[config.mk]
export PLATFORM = ihp-sg13g2
export DESIGN_NAME = dsp_chain_result_drain
export DESIGN_NICKNAME = d
export VERILOG_FILES = /design/src/rtl/dsp_chain_pkg.sv /design/src/rtl/dsp_drain_fifo.sv /design/src/rtl/dsp_chain_result_drain.sv
export SDC_FILE = /design/constraint.sdc
export NUM_CORES = 1
export LEC_CHECK = 0
export ABC_AREA = 1
export BUFFER_PORTS_ARGS = -buffer_cell sg13g2_buf_2
export CORE_UTILIZATION = 30
export CTS_BUF_LIST = sg13g2_buf_2 sg13g2_buf_4 sg13g2_buf_8
export DETAILED_ROUTE_END_ITERATION = 10
export SLEW_MARGIN = 30
export SYNTH_ARGS = -nofsm -noshare
export SYNTH_HDL_FRONTEND = slang
export SYNTH_SLANG_ARGS = --single-unit
[constraint.sdc]
create_clock -name clk -period 2.75 [get_ports clk]
set_clock_uncertainty 0.05 [all_clocks]
set_input_delay 0.1375 -clock clk [delete_from_list [all_inputs] [get_ports clk]]
set_output_delay 0.1375 -clock clk [all_outputs]
set_load 0.005 [all_outputs]
[src/rtl/dsp_chain_pkg.sv]
// -----------------------------------------------------------------------------
// dsp_chain_pkg
//   Shared constants and types for the fp16 sum-of-products DSP chain and its
//   result drain.
//
//   FP32_W / FP16_W : word widths of chain results and chain operands
//   fp32_t          : one fp32 chain result word
//   CHAIN_LATENCY   : issue-to-result latency of the standard 4-stage chain
// -----------------------------------------------------------------------------
package dsp_chain_pkg;

  localparam int FP32_W        = 32;
  localparam int FP16_W        = 16;
  localparam int CHAIN_LATENCY = 4;

  typedef logic [FP32_W-1:0] fp32_t;

endpackage : dsp_chain_pkg

[src/rtl/dsp_drain_fifo.sv]
// -----------------------------------------------------------------------------
// dsp_drain_fifo
//   DEPTH x DATA_W result buffer with registered pointers and occupancy.
//   Write and read pointers wrap modulo DEPTH (DEPTH is a power of two).
//   flush is synchronous and outranks any write or read in the same cycle.
//
// Ports
//   clk       in   rising-edge clock
//   rst_n     in   asynchronous active-low reset
//   flush     in   discard all buffered entries, pointers back to 0
//   wr_en     in   write wr_data at the next edge
//   wr_data   in   DATA_W word to store
//   rd_ready  in   consumer takes rd_data this cycle
//   rd_valid  out  at least one entry buffered
//   rd_data   out  oldest entry (zero while empty)
//   level     out  number of buffered entries, 0..DEPTH
// -----------------------------------------------------------------------------
module dsp_drain_fifo
  import dsp_chain_pkg::*;
#(
  parameter int DATA_W = FP32_W,
  parameter int DEPTH  = 8
) (
  input  logic                     clk,
  input  logic                     rst_n,
  input  logic                     flush,
  input  logic                     wr_en,
  input  logic [DATA_W-1:0]        wr_data,
  input  logic                     rd_ready,
  output logic                     rd_valid,
  output logic [DATA_W-1:0]        rd_data,
  output logic [$clog2(DEPTH):0]   level
);

  localparam int PTR_W = $clog2(DEPTH);

  logic [DATA_W-1:0] mem [DEPTH];
  logic [PTR_W-1:0]  wr_ptr;
  logic [PTR_W-1:0]  rd_ptr;
  logic              push;
  logic              pop;

  assign rd_valid = (level != '0);
  assign push     = wr_en & ~flush;
  assign pop      = rd_valid & rd_ready & ~flush;

  // Empty reads return zero so the output word is clean straight out of reset
  // without the storage array itself needing a reset.
  assign rd_data  = rd_valid ? mem[rd_ptr] : '0;

  // NOTE: state registers use non-blocking (<=) so every flop samples the
  // pre-edge values; blocking here would make results depend on statement order.
  always_ff @(posedge clk or negedge rst_n) begin
    if (!rst_n) begin
      wr_ptr <= '0;
      rd_ptr <= '0;
      level  <= '0;
    end else if (flush) begin
      wr_ptr <= '0;
      rd_ptr <= '0;
      level  <= '0;
    end else begin
      if (push) wr_ptr <= wr_ptr + 1'b1;
      if (pop)  rd_ptr <= rd_ptr + 1'b1;
      // Simultaneous push and pop leaves the occupancy unchanged.
      case ({push, pop})
        2'b10:   level <= level + 1'b1;
        2'b01:   level <= level - 1'b1;
        default: level <= level;
      endcase
    end
  end

  // NOTE: the storage array is deliberately not reset; validity is carried by
  // level/pointers, and a reset on the array would prevent RAM inference.
  always_ff @(posedge clk) begin
    if (push) mem[wr_ptr] <= wr_data;
  end

  // The issue credits upstream make a write into a full buffer impossible;
  // if one ever happens a result would be silently overwritten.
  assert property (@(posedge clk) disable iff (!rst_n)
                   !(push && !pop && level == (PTR_W+1)'(DEPTH)))
    else $fatal(1, "dsp_drain_fifo: write into full buffer");

endmodule : dsp_drain_fifo

[src/rtl/dsp_chain_result_drain.sv]
// -----------------------------------------------------------------------------
// dsp_chain_result_drain
//   Receive side of the fp16 sum-of-products DSP chain. Every accepted issue
//   drops a token into a LATENCY-deep shift register; when the token leaves the
//   register the chain result of that issue is on chain_result and is written
//   into the result FIFO. issue_ready grants a new issue only while the results
//   already in flight plus those buffered leave a free FIFO slot, so the chain
//   can never produce a result with nowhere to go.
//
// Build option
//   DSP_DRAIN_STATS_EN : adds stat_results (pop count) and stat_stalls (cycles
//                        with issue_valid & !issue_ready); both wrap and are
//                        cleared by reset and flush.
//
// Ports
//   clk           in   rising-edge clock
//   reset         in   asynchronous active-low reset
//   issue_valid   in   operand set presented to the chain this cycle
//   issue_ready   out  a result slot is reserved for a new issue
//   chain_result  in   output of the last chain stage
//   flush         in   synchronous discard of in-flight and buffered results
//   out_valid     out  out_data holds a buffered result
//   out_ready     in   downstream accepts out_data
//   out_data      out  oldest buffered result
//   level         out  FIFO occupancy (in-flight results excluded)
//   stat_results  out  [DSP_DRAIN_STATS_EN] results handed downstream
//   stat_stalls   out  [DSP_DRAIN_STATS_EN] issue cycles refused for credit
// -----------------------------------------------------------------------------
module dsp_chain_result_drain
  import dsp_chain_pkg::*;
#(
  parameter int DATA_W  = FP32_W,
  parameter int LATENCY = CHAIN_LATENCY,  // 1..16
  parameter int DEPTH   = 8               // power of two, >= 2
) (
  input  logic                   clk,
  input  logic                   reset,
  input  logic                   issue_valid,
  output logic                   issue_ready,
  input  logic [DATA_W-1:0]      chain_result,
  input  logic                   flush,
  output logic                   out_valid,
  input  logic                   out_ready,
  output logic [DATA_W-1:0]      out_data,
  output logic [$clog2(DEPTH):0] level
`ifdef DSP_DRAIN_STATS_EN
  ,
  output logic [31:0]            stat_results,
  output logic [31:0]            stat_stalls
`endif
);

  localparam int IF_W = $clog2(LATENCY + 1);

  logic [LATENCY-1:0] tok_q;        // one bit per pipeline stage of the chain
  logic [IF_W-1:0]    inflight_q;   // population count of tok_q, kept as a counter
  logic               issue_acc;
  logic               capture;
  logic [31:0]        credits_used;

  // The oldest token reaches the end of the register exactly when its result
  // is on chain_result, so the capture happens LATENCY edges after the issue.
  assign capture = tok_q[LATENCY-1];

  // Built from registers only: no combinational path from issue_valid or
  // out_ready to issue_ready.
  assign credits_used = 32'(inflight_q) + 32'(level);
  assign issue_ready  = credits_used < 32'(DEPTH);

  assign issue_acc = issue_valid & issue_ready & ~flush;

  always_ff @(posedge clk or negedge reset) begin
    if (!reset) begin
      tok_q      <= '0;
      inflight_q <= '0;
    end else if (flush) begin
      tok_q      <= '0;
      inflight_q <= '0;
    end else begin
      // Shift toward the MSB; the cast drops the token that is being captured.
      tok_q      <= LATENCY'({tok_q, issue_acc});
      inflight_q <= inflight_q + IF_W'(issue_acc) - IF_W'(capture);
    end
  end

  // A capture coincident with flush is discarded inside the FIFO.
  dsp_drain_fifo #(
    .DATA_W (DATA_W),
    .DEPTH  (DEPTH)
  ) u_fifo (
    .clk      (clk),
    .rst_n    (reset),
    .flush    (flush),
    .wr_en    (capture),
    .wr_data  (chain_result),
    .rd_ready (out_ready),
    .rd_valid (out_valid),
    .rd_data  (out_data),
    .level    (level)
  );

`ifdef DSP_DRAIN_STATS_EN
  logic pop;

  // Pops coincident with flush are dropped and therefore not counted.
  assign pop = out_valid & out_ready & ~flush;

  always_ff @(posedge clk or negedge reset) begin
    if (!reset) begin
      stat_results <= '0;
      stat_stalls  <= '0;
    end else if (flush) begin
      stat_results <= '0;
      stat_stalls  <= '0;
    end else begin
      if (pop)                        stat_results <= stat_results + 32'd1;
      if (issue_valid && !issue_ready) stat_stalls  <= stat_stalls + 32'd1;
    end
  end
`endif

endmodule : dsp_chain_result_drain

Word level (Yosys, flattened, before mapping):

Memory sizes are Yosys's and may differ from the RTL's.
Index checks and enable logic that the tools add are counted.

* memories kept: 1
* memory bits (writable): 256
* output and inout bits: 38
* input bits: 37
* register bits: 17

* eq/ne operators: 2
* muxes and demuxes: 11
* reductions and logical operators: 4
* bitwise gates (word level): 6
* $add $sub $neg: 7
* $lt $le $gt $ge: 1

Memories
* u_fifo.mem: words 8, width 32, rd ports 1, clocked after memory_dff 0, write ports 1, RTL line dsp_drain_fifo.sv:37 `logic [DATA_W-1:0] mem [DEPTH];`

Operators with widths (number)
* $mux 32: 1
* $mux 3: 5
* $mux 4: 2
* $pmux 4 s2: 1
* $add 3x1->3 const B: 2
* $add 3x4->5: 1
* $and 1x1->1: 5
* $lt 5x4->1 const B: 1
* $add 4x1->4 const B: 1
* $reduce_bool 2->1: 2
* $reduce_bool 4->1: 1
* $sub 4x1->4 const B: 1
* $add 3x1->3: 1
* $reduce_bool 3->1: 1
* $sub 3x1->3: 1
* $eq 2x1->1 const B: 1
* $eq 2x2->1 const B: 1
* $mux 1: 2
* $not 1->1: 1

Depth between registers and ports, before layout:

Gate-level depths: netlist (run 1).

* depth in word-level cells: 7
* depth in mapped cells: 12

Cells and area by module:

From an unflattened synthesis (run 1), not the netlist that was laid out.

* cell total of the unflattened synthesis: 1418
* area, all modules: 23603.9 um^2

By module, submodules not included
* dsp_drain_fifo: cells an instance 1374, area an instance 22927.1 um^2, instances 1
* dsp_chain_result_drain: cells an instance 44, area an instance 676.8 um^2, instances 1

Worst setup path after synthesis (run 1):

OpenSTA, ideal clock, no wires.

* kind: reg-to-reg
* start: register u_fifo.level[2]
* end: register u_fifo.level[3]
* data required time: 2.580 ns
* setup time: 0.120 ns
* buffers on the path: 1
* clock period less this slack: 1.044 ns
* path slack: 1.706 ns
* arrival time: 0.874 ns
* cell stages (with the launch flop): 12
* path through: dfrbpq_1 -> nor2_1 -> nand2_2 -> nand3_1 -> buf_4 -> nand2_2 -> a21oi_2 -> nor2_2 -> nor2_2 -> nand2_1 -> nand3_1 -> nand2_1

* longest elaborated chain between the ends: 6
* elaborated cells between the ends (all ways): 10
* classes of those cells: 2 x add/sub; 2 x eq/ne; 2 x mux; 2 x bitwise; 2 x reduce/logical

RTL lines
* from (decl): RTL line dsp_drain_fifo.sv:32 `output logic [$clog2(DEPTH):0] level`
* from (signal assigned): RTL line dsp_drain_fifo.sv:67 `2'b10: level <= level + 1'b1;`
* from (signal assigned): RTL line dsp_drain_fifo.sv:68 `2'b01: level <= level - 1'b1;`
* from (signal assigned): RTL line dsp_drain_fifo.sv:69 `default: level <= level;`
* $reduce_bool 4->1 (*): RTL line dsp_drain_fifo.sv:43 `assign rd_valid = (level != '0);`
* net out_valid: RTL line dsp_chain_result_drain.sv:42 `output logic out_valid,`
* $and 1x1->1 (*) (2 in a row): RTL line dsp_drain_fifo.sv:45 `assign pop = rd_valid & rd_ready & ~flush;`
* $eq 2x1->1 / $eq 2x2->1 (equally long branches): RTL line dsp_drain_fifo.sv:66 `case ({push, pop})`
* $pmux 4 s2: RTL line dsp_drain_fifo.sv:66
* $mux 4: RTL line dsp_drain_fifo.sv:58 `end else if (flush) begin`

The timed path passes the listed nets; every way through them passes the cells marked *.
A chain may end at the register's enable or synchronous reset.

Worst setup path after layout (run 1):

* start: register u_fifo.rd_ptr[2]
* end: output out_data[17]

* longest elaborated chain between the ends: 2

RTL lines
* from (decl): RTL line dsp_drain_fifo.sv:39 `logic [PTR_W-1:0] rd_ptr;`
* from (signal assigned): RTL line dsp_drain_fifo.sv:64 `if (pop) rd_ptr <= rd_ptr + 1'b1;`
* $mem_v2 8x32
* $mux 32: RTL line dsp_drain_fifo.sv:49 `assign rd_data = rd_valid ? mem[rd_ptr] : '0;`
* to (decl): RTL line dsp_chain_result_drain.sv:44 `output logic [DATA_W-1:0] out_data,`

Every way passes these cells.

==> flow_summary.ini, run 1 <==
[clock_network]
cts_root_buffer = buf_8
cts_resized = 0
cts_setup_buffers = 0
clockBufferDepth = 3
clk-insertion-delay-late_ns = 0.29
cts_tree = done
clk_pin_slew_worst_paths_ns = 0.03
numCtsBuffers = 44
hold_buffers = 33
htreeDepth = 3
cts.sinks = 273

[cells_and_area]
fin_nets = 1955
drive_above_1_share = 0.0826
final_cell_mix = 298 x o21ai_1, 273 x dfrbpq_1, 256 x tiehi
diodes = 0
final_common_cell = o21ai_1
area_delta_synth_final_pct = 17.5

[routing]
drc_errors = 0
via_per_inst = 5.55
wl_metal2_mm = 25.3
metal4WireLength_mm = 1.03
dr.first_iter.drc_count = 437
ant_nets = 0
finalWirelength_mm = 46.9
first_pass_iters = 4
metal3_length_mm = 20.6
post_drt_wl_per_cell_um = 24.4
via_count = 10700

[sta]
holdWs_ns = 0.0377
period_share = 0.772
setup_ws_ns = 0.627
hold_viol = 0
relSlewSlack = 0.839
fin_crit_ns = 2.12
drv_fanout = 0
rsz0062_at_grt = false
drv_slew = 0
finalSetupViolCount = 0
maxClockFrequency_mhz = 471
finalSetupTns_ns = 0
worstMarginPinSlew_ns = 0.405

[worst_setup_path]
critPathLaunchType = register
crit_family = buffers and inverters
crit_chain = buf_1 > buf_1 > buf_1 > buf_1 > o21ai_1 > a21oi_1 > nor2_1 > a21oi_1 > buf_2
critical_path.most_common_cell = buf_1
crit_required_ns = 2.56
worstPathArrival_ns = 1.94
endpoint_kind = output pin
critical_path_class = register to output pin
path_buf_inv = 5
cpPeakStageDelay_ns = 0.26
cpMaxStageDelayCell = dfrbpq_1
path_max_fanout = 8

[synth]
synth_area_leaders = dfrbpq_1 56%, o21ai_1 11%, nand2_1 7.6%
synth.avg_cell_area_um2 = 16.4
ys_seq_elements = 273
ys.flop_type = dfrbpq_1
synth_seq_area_share = 0.559
yosysTopAreaCell = dfrbpq_1
netlist.area_leader.share = 0.559
ys_warn_count = 1
netlist_area_mm2 = 0.0239
netlist_instances = 1461
yosysUniqueCellTypes = 29

[grt]
grt_util_all_layers = 0.0606
grt_pass1_wl_mm = 73.8
grt_pass1_vias = 11200
grt_max_degree = 9
overflow = 0
antenna_found_initial = 0

[worst_hold_path]
hold_path_class = input pin to register

[die]
dieArea_mm2 = 0.101
start_util = 0.304
nWellTaps = 0
die_w_um = 317
core-area_mm2 = 0.0788
pin_count = 75
fp.dieH_um = 317
row_count = 74

[power_and_ir_drop]
p_leak_uw = 3.28
power_uw = 9260
irDropWorstVdd_uv = 10600
powerDensity_mw_per_mm2 = 330

[run_status]
status = finished, final reports clean

[placement]
dpl.hpwl_mm = 36.0
dp_slack_ns = 0.967
routabilityCongestion = 0.471
port-buffer-count = 74

[run]
max-cap-violations = 0
-- metrics by stage --
step,cell area [um^2],util,instances
6_report,28100,0.357,1924
5_1_grt,28100,0.357,1924
4_1_cts,28100,0.357,1924
3_5_place_dp,26400,0.335,1839
3_3_place_gp,26400,0.335,1839
2_1_floorplan,25800,-,1716
-- path summary, 6_finish.rpt --
| path | start | depth (start not counted) | to | slack (ns) |
|---|---|---|---|---|
| setup / recovery | u_fifo.rd_ptr[2] | 9 | out_data[17] | 0.63 |
| hold / removal | out_ready | 3 | u_fifo.rd_ptr[0] | 0.04 |
| setup reg to reg | tok_q[3] | 8 | u_fifo.mem[5][15] | 0.99 |
| hold reg to reg | tok_q[1] | 1 | tok_q[2] | 0.21 |
| max in group asynchronous | reset | 3 | u_fifo.wr_ptr[2] | 1.93 |
| min in group asynchronous | reset | 2 | u_fifo.level[3] | 0.38 |
-- sequential cells by signal, indices dropped and copies added, names as in the netlist --
name           count
u_fifo.rd_ptr      3
tok_q              4
u_fifo.level       4
u_fifo.mem       256
inflight_q         3
u_fifo.wr_ptr      3
-- cells in the mapped netlist (2+ instances only) --
cell and n:
nand2_2 11, nand2_1 249, xor2_1 2, a21oi_2 3
nand3_1 43, buf_1 25, nand4_1 2, nor2_1 46
a21oi_1 133, a21o_1 32, nor2b_2 2, nor3_1 4
nor2_2 10, nand2b_1 74, o21ai_1 298, inv_2 2
inv_1 117, nor2b_1 4, buf_2 41, dfrbpq_1 273
a22oi_1 18, mux2_1 28, buf_4 34, buf_8 5
-- cells by family (layout without fill, tap and decap cells) --
kind of cell,count (synthesis),after routing,synth area share
other,1,256,0.000303
buffers and inverters,225,433,0.0778
AOI/OAI and AO/OA,484,484,0.190
muxes,28,28,0.0212
and+or+nand+nor,447,447,0.149
DFF,273,273,0.559
xor gates and xnor gates,3,3,0.00182
-- layout make-up --
type | instances | area [um^2]
fill | 5080 | 50700
clock buffer | 50 | 1180
tie | 256 | 1860
clock inverter | 2 | 14.5
timing repair buffer | 262 | 2340
inverter | 119 | 651
multi-input combinational | 962 | 8680
sequential | 273 | 13400
-- routing by layer --
layer | GRT usage | part of all wire | vias to the layer above
Metal1 | - | - | 5719
Metal2 | 0.148 | 0.54 | 4797
Metal3 | 0.0981 | 0.44 | 169
Metal4 | 0.00122 | 0.022 | 0
Metal5 | 0 | 0 | -
-- worst reg2reg max path, delay by kind of cell (launching register included) --
family | cells | stage delay, ns
simple gates | 4 | 0.73
compound gates | 1 | 0.05
buf+inv | 3 | 0.55
flops | 1 | 0.24
-- where the power goes --
| group | switching, uW | internal (uW) | total [uW] |
|---|---|---|---|
| registers | 82.8 | 5530 | 5620 |
| logic | 828 | 445 | 1270 |
| clock network | 1030 | 1340 | 2370 |
| total | 1940 | 7320 | 9260 |
(Power assumes the default switching activity.)
==> run 2: changes to the inputs <==
Clock period 2.75 ns to 1.8 ns, I/O delays scaled along.
==> run 2 against run 1 <==
Effect of this change:
- final area grew 1.1%
- clock power is 54% higher
- routed wire length rose by 0.56%
- sequential share of layout area is 0.52 points lower
==> flow_summary.ini, run 2 (same netlist as run 1, synthesis figures left out) <==
[run_status]
status = finished, final reports clean

[die]
die_w_um = 317
nWellTaps = 0
row_count = 74
start_util = 0.304
pin_count = 75
fp.dieH_um = 317
dieArea_mm2 = 0.101
core-area_mm2 = 0.0788

[clock_network]
numCtsBuffers = 44
htreeDepth = 3
cts.sinks = 273
clk_pin_slew_worst_paths_ns = 0.03
cts_tree = done
clk-insertion-delay-late_ns = 0.28
clockBufferDepth = 3
cts_root_buffer = buf_8

[routing]
post_drt_wl_per_cell_um = 24.4
ant_nets = 0
metal3_length_mm = 20.9
wl_metal2_mm = 25.4
finalWirelength_mm = 47.2
via_count = 10700
drc_errors = 0
highest_layer = Metal4
via_per_inst = 5.53
dr.first_iter.drc_count = 457
metal4WireLength_um = 885
first_pass_iters = 4

[sta]
setup_ws_ns = 0.138
drv_slew = 0
rsz0062_at_grt = true
holdWs_ns = 0.0596
drv_fanout = 0
relSlewSlack = 0.878
finalSetupViolCount = 0
fin_crit_ns = 1.66
maxClockFrequency_mhz = 602
hold_viol = 0
worstMarginPinSlew_ns = 0.306
period_share = 0.923
finalSetupTns_ns = 0

[cells_and_area]
regArea_mm2 = 0.0134
multiInputGateArea_mm2 = 0.00869
area_delta_synth_final_pct = 18.8
nFillCells = 5100
final_cell_mix = 298 x o21ai_1, 272 x dfrbpq_1, 256 x tiehi
reg_top3 = u_fifo.mem (256), tok_q (4), u_fifo.level (4)
diodes = 0
fin_nets = 1965
final_common_cell = o21ai_1
utilization = 0.361
final_area_mm2 = 0.0284
drive_above_1_share = 0.105
regMostFlops = u_fifo.mem
largest_reg_flops = 256

[worst_setup_path]
worstPathArrival_ns = 1.52
critPathLaunchType = register
path_max_fanout = 8
cp-startpoint = u_fifo.rd_ptr[0]
critical_path_class = register to output pin
crit_required_ns = 1.66
r2r-start = tok_q[3]
endpoint_kind = output pin

[grt]
grt_pass1_vias = 10900
grt_util_all_layers = 0.0602
grt_max_degree = 9
grt_pass1_wl_mm = 73.1
antenna_found_initial = 0
overflow = 0

[power_and_ir_drop]
p_leak_uw = 3.27
powerDensity_mw_per_mm2 = 502
irDropWorstVdd_uv = 11200

[placement]
dp_slack_ns = 0.148
placed_area_mm2 = 0.0266
port-buffer-count = 74
routabilityCongestion = 0.473
dpl.hpwl_mm = 36.4

[worst_hold_path]
hp-start = flush
hold_path_class = input pin to register

[run]
max-cap-violations = 0
[run 2: cell count changes in the layout (fill, tap and decap cells not counted), moves of 2 or more]
cell and change:
inv_4 +2, buf_8 +7, buf_4 +9, buf_2 +26, buf_1 -33, inv_2 -3
[run 2: repair_timing]
item                                   4_1_cts  5_1_grt
setup endpoints to repair                    9       37
hold buffers                                34        0
pin swaps                                    0        1
setup buffers                                0        2
resized for setup                            3       10
endpoints found under the hold margin       44        0
[run 2: metal layers]
metal	GRT usage	vias to the layer above
Metal1	-	5749
Metal2	0.148	4783
Metal3	0.0979	155
Metal4	0	0
Metal5	0	-
[run 2: power breakdown]
part           internal [uW]  total, uW  switching [uW]
Sequential              8450       8580             125
Combinational            788       2060            1270
Clock                   2050       3640            1580
[run 2: cell type report]
cell class                 count  share of cell area
clock buffer                  50              0.0415
clock inverter                 1            0.000383
inverter                     119              0.0230
multi-input combinational    962               0.306
sequential                   273               0.471
tie                          256              0.0654
timing repair buffer         272              0.0933
[run 2: worst paths after layout]
check,to,slack [ns],depth (start not counted)
max,out_data[18],0.14,7
min,u_fifo.level[0],0.06,4
max reg2reg,u_fifo.mem[2][23],0.26,8
min reg2reg,tok_q[1],0.21,1
max in group asynchronous,tok_q[0],1.01,3
min in group asynchronous,inflight_q[0],0.37,2
[run 2: stage by stage]
step	power, uW	cells
CTS	14300	1931
global placement	10600	1846
detailed placement	10700	1846
global route	14800	1933
finish	14300	1933
floorplan	9730	1716
[run 2: critical path: stages, from the launching register on]
cell	delay [ns]
dfrbpq_1	0.20
inv_1	0.12
nor2_1	0.13
inv_1	0.24
a21oi_1	0.12
a21oi_1	0.09
a21oi_1	0.19
buf_2	0.14
==> run 3: changes to the inputs <==
Settings changed: CORE_UTILIZATION 30 to 53, PLACE_DENSITY from default to 0.76.
==> run 3 against run 2 <==
Effect of this change:
- routed wire length fell by 6.3%
- via count is 1.3% higher
- clock power shrank 2%
- final area is 0.33% lower
- highest routed layer unchanged
==> flow_summary.ini, run 3 (same netlist as run 1, synthesis figures left out) <==
[grt]
grt_pass1_vias = 11000
overflow = 0
grt_pass1_wl_mm = 70.4
grt_max_degree = 9
antenna_found_initial = 0
grt_util_all_layers = 0.0949

[clock_network]
clockBufferDepth = 3
htreeDepth = 3
clk-insertion-delay-late_ns = 0.28
cts_root_buffer = buf_8
clk_pin_slew_worst_paths_ns = 0.03
numCtsBuffers = 44
cts_setup_buffers = 0
cts.sinks = 273
cts_tree = done

[die]
pin_count = 75
core-area_mm2 = 0.0441
start_util = 0.542
die_w_um = 247
fp.dieH_um = 247
row_count = 55
dieArea_mm2 = 0.0612
nWellTaps = 0

[cells_and_area]
drive_above_1_share = 0.0940
regArea_mm2 = 0.0134
diodes = 0
stdcell_count = 1937
multiInputGateArea_mm2 = 0.00868
reg_top3 = u_fifo.mem (256), tok_q (4), u_fifo.level (4)
final_common_cell = o21ai_1
area_delta_synth_final_pct = 18.4
nFillCells = 2244
fin_nets = 1969
final_cell_mix = 298 x o21ai_1, 272 x dfrbpq_1, 256 x tiehi
largest_reg_flops = 256
regMostFlops = u_fifo.mem

[power_and_ir_drop]
powerDensity_mw_per_mm2 = 498
irDropWorstVdd_uv = 10200
p_leak_uw = 1.13

[worst_setup_path]
crit_chain = inv_1 > buf_4 > buf_2 > buf_2 > nand3_1 > a21o_1 > a21oi_1 > buf_2
crit_required_ns = 1.66
critical_path.most_common_cell = buf_2
critical_path_class = register to output pin
critPathLaunchType = register
path_max_fanout = 8
worstSetupPathDepth = 8
crit_family = buffers and inverters
cpPeakStageDelay_ns = 0.20
worstPathArrival_ns = 1.51
endpoint_kind = output pin
cpMaxStageDelayCell = dfrbpq_1
rr_worst_depth = 8
path_buf_inv = 5

[run]
max-cap-violations = 0

[placement]
dpl.cell_count = 1851
dpl.hpwl_mm = 33.6
port-buffer-count = 74
routabilityCongestion = 0.475

[sta]
worstMarginPinSlew_ns = 0.365
finalSetupViolCount = 0
drv_slew = 0
period_share = 0.919
drv_fanout = 0
hold_viol = 0
relSlewSlack = 0.854
maxClockFrequency_mhz = 604
finalSetupTns_ns = 0
rsz0062_at_grt = true
fin_crit_ns = 1.65

[routing]
dr.first_iter.drc_count = 586
post_drt_wl_per_cell_um = 22.8
first_pass_iters = 4
drc_errors = 0
ant_nets = 0
via_count = 10800
finalWirelength_mm = 44.2
via_per_inst = 5.59

[worst_hold_path]
hold_path_class = input pin to register
hold-path-cell-count = 4

[run_status]
status = finished, final reports clean
run 3: changes by cell type in the layout (fill, tap and decap cells not counted), sizes merged:
cell,delta
buf,+2
dlygate4sd3,+1
inv,+1
run 3: area by class of cell:
class,count,area share
Sequential cell,273,0.472
Multi-Input combinational cell,962,0.307
Timing Repair Buffer,276,0.0906
Tie cell,256,0.0656
Clock buffer,49,0.0408
Inverter,119,0.0233
Clock inverter,2,0.000833
run 3: path summary, 6_finish.rpt:
path                                  start                end  slack (ns)
min in group asynchronous             reset           tok_q[2]        0.36
min                             issue_valid           tok_q[0]        0.09
max in group asynchronous             reset   u_fifo.wr_ptr[0]        1.03
max                        u_fifo.rd_ptr[0]       out_data[16]        0.15
min reg2reg                        tok_q[1]           tok_q[2]        0.20
max reg2reg                        tok_q[3]  u_fifo.mem[2][23]        0.24
run 3: worst reg2reg max path, stage delays in order, from the launching register on:
cell      delay, ns
dfrbpq_1       0.25
inv_1          0.10
nor2_2         0.14
nand2_2        0.08
inv_2          0.06
nand2_1        0.20
buf_1          0.23
buf_1          0.19
o21ai_1        0.12
run 3: report_power, final:
| group | switching (uW) | internal, uW |
|---|---|---|
| logic | 1220 | 740 |
| registers | 126 | 8450 |
| clock network | 1550 | 2020 |
| total | 2900 | 11200 |
run 3: timing repair:
item / 4_1_cts / 5_1_grt
gates resized for setup: 1 / 17
setup endpoints to repair: 5 / 22
hold endpoints to repair: 47 / 0
hold buffers: 35 / 0
run 3: routing by layer:
layer / vias up / GRT usage / routed length (um)
Metal3: 204 / 0.153 / 19600
Metal4: 0 / 0.00135 / 1070
Metal2: 4876 / 0.234 / 23600
Metal1: 5746 / - / -
Metal5: - / 0 / 0
run 3: per-stage QoR:
step                      setup WS, ns  hold slack, ns   util  power [uW]  instance area [um^2]
after floorplan                  0.756           0.137      -        9730                 25800
after global placement           0.271           0.202  0.601       10500                 26500
after detailed placement         0.234           0.200  0.601       10600                 26500
after CTS                       0.0176          0.0562  0.641       14100                 28300
after global routing          -0.00677          0.0662  0.642       14600                 28300
final                            0.145          0.0930  0.642       14100                 28300
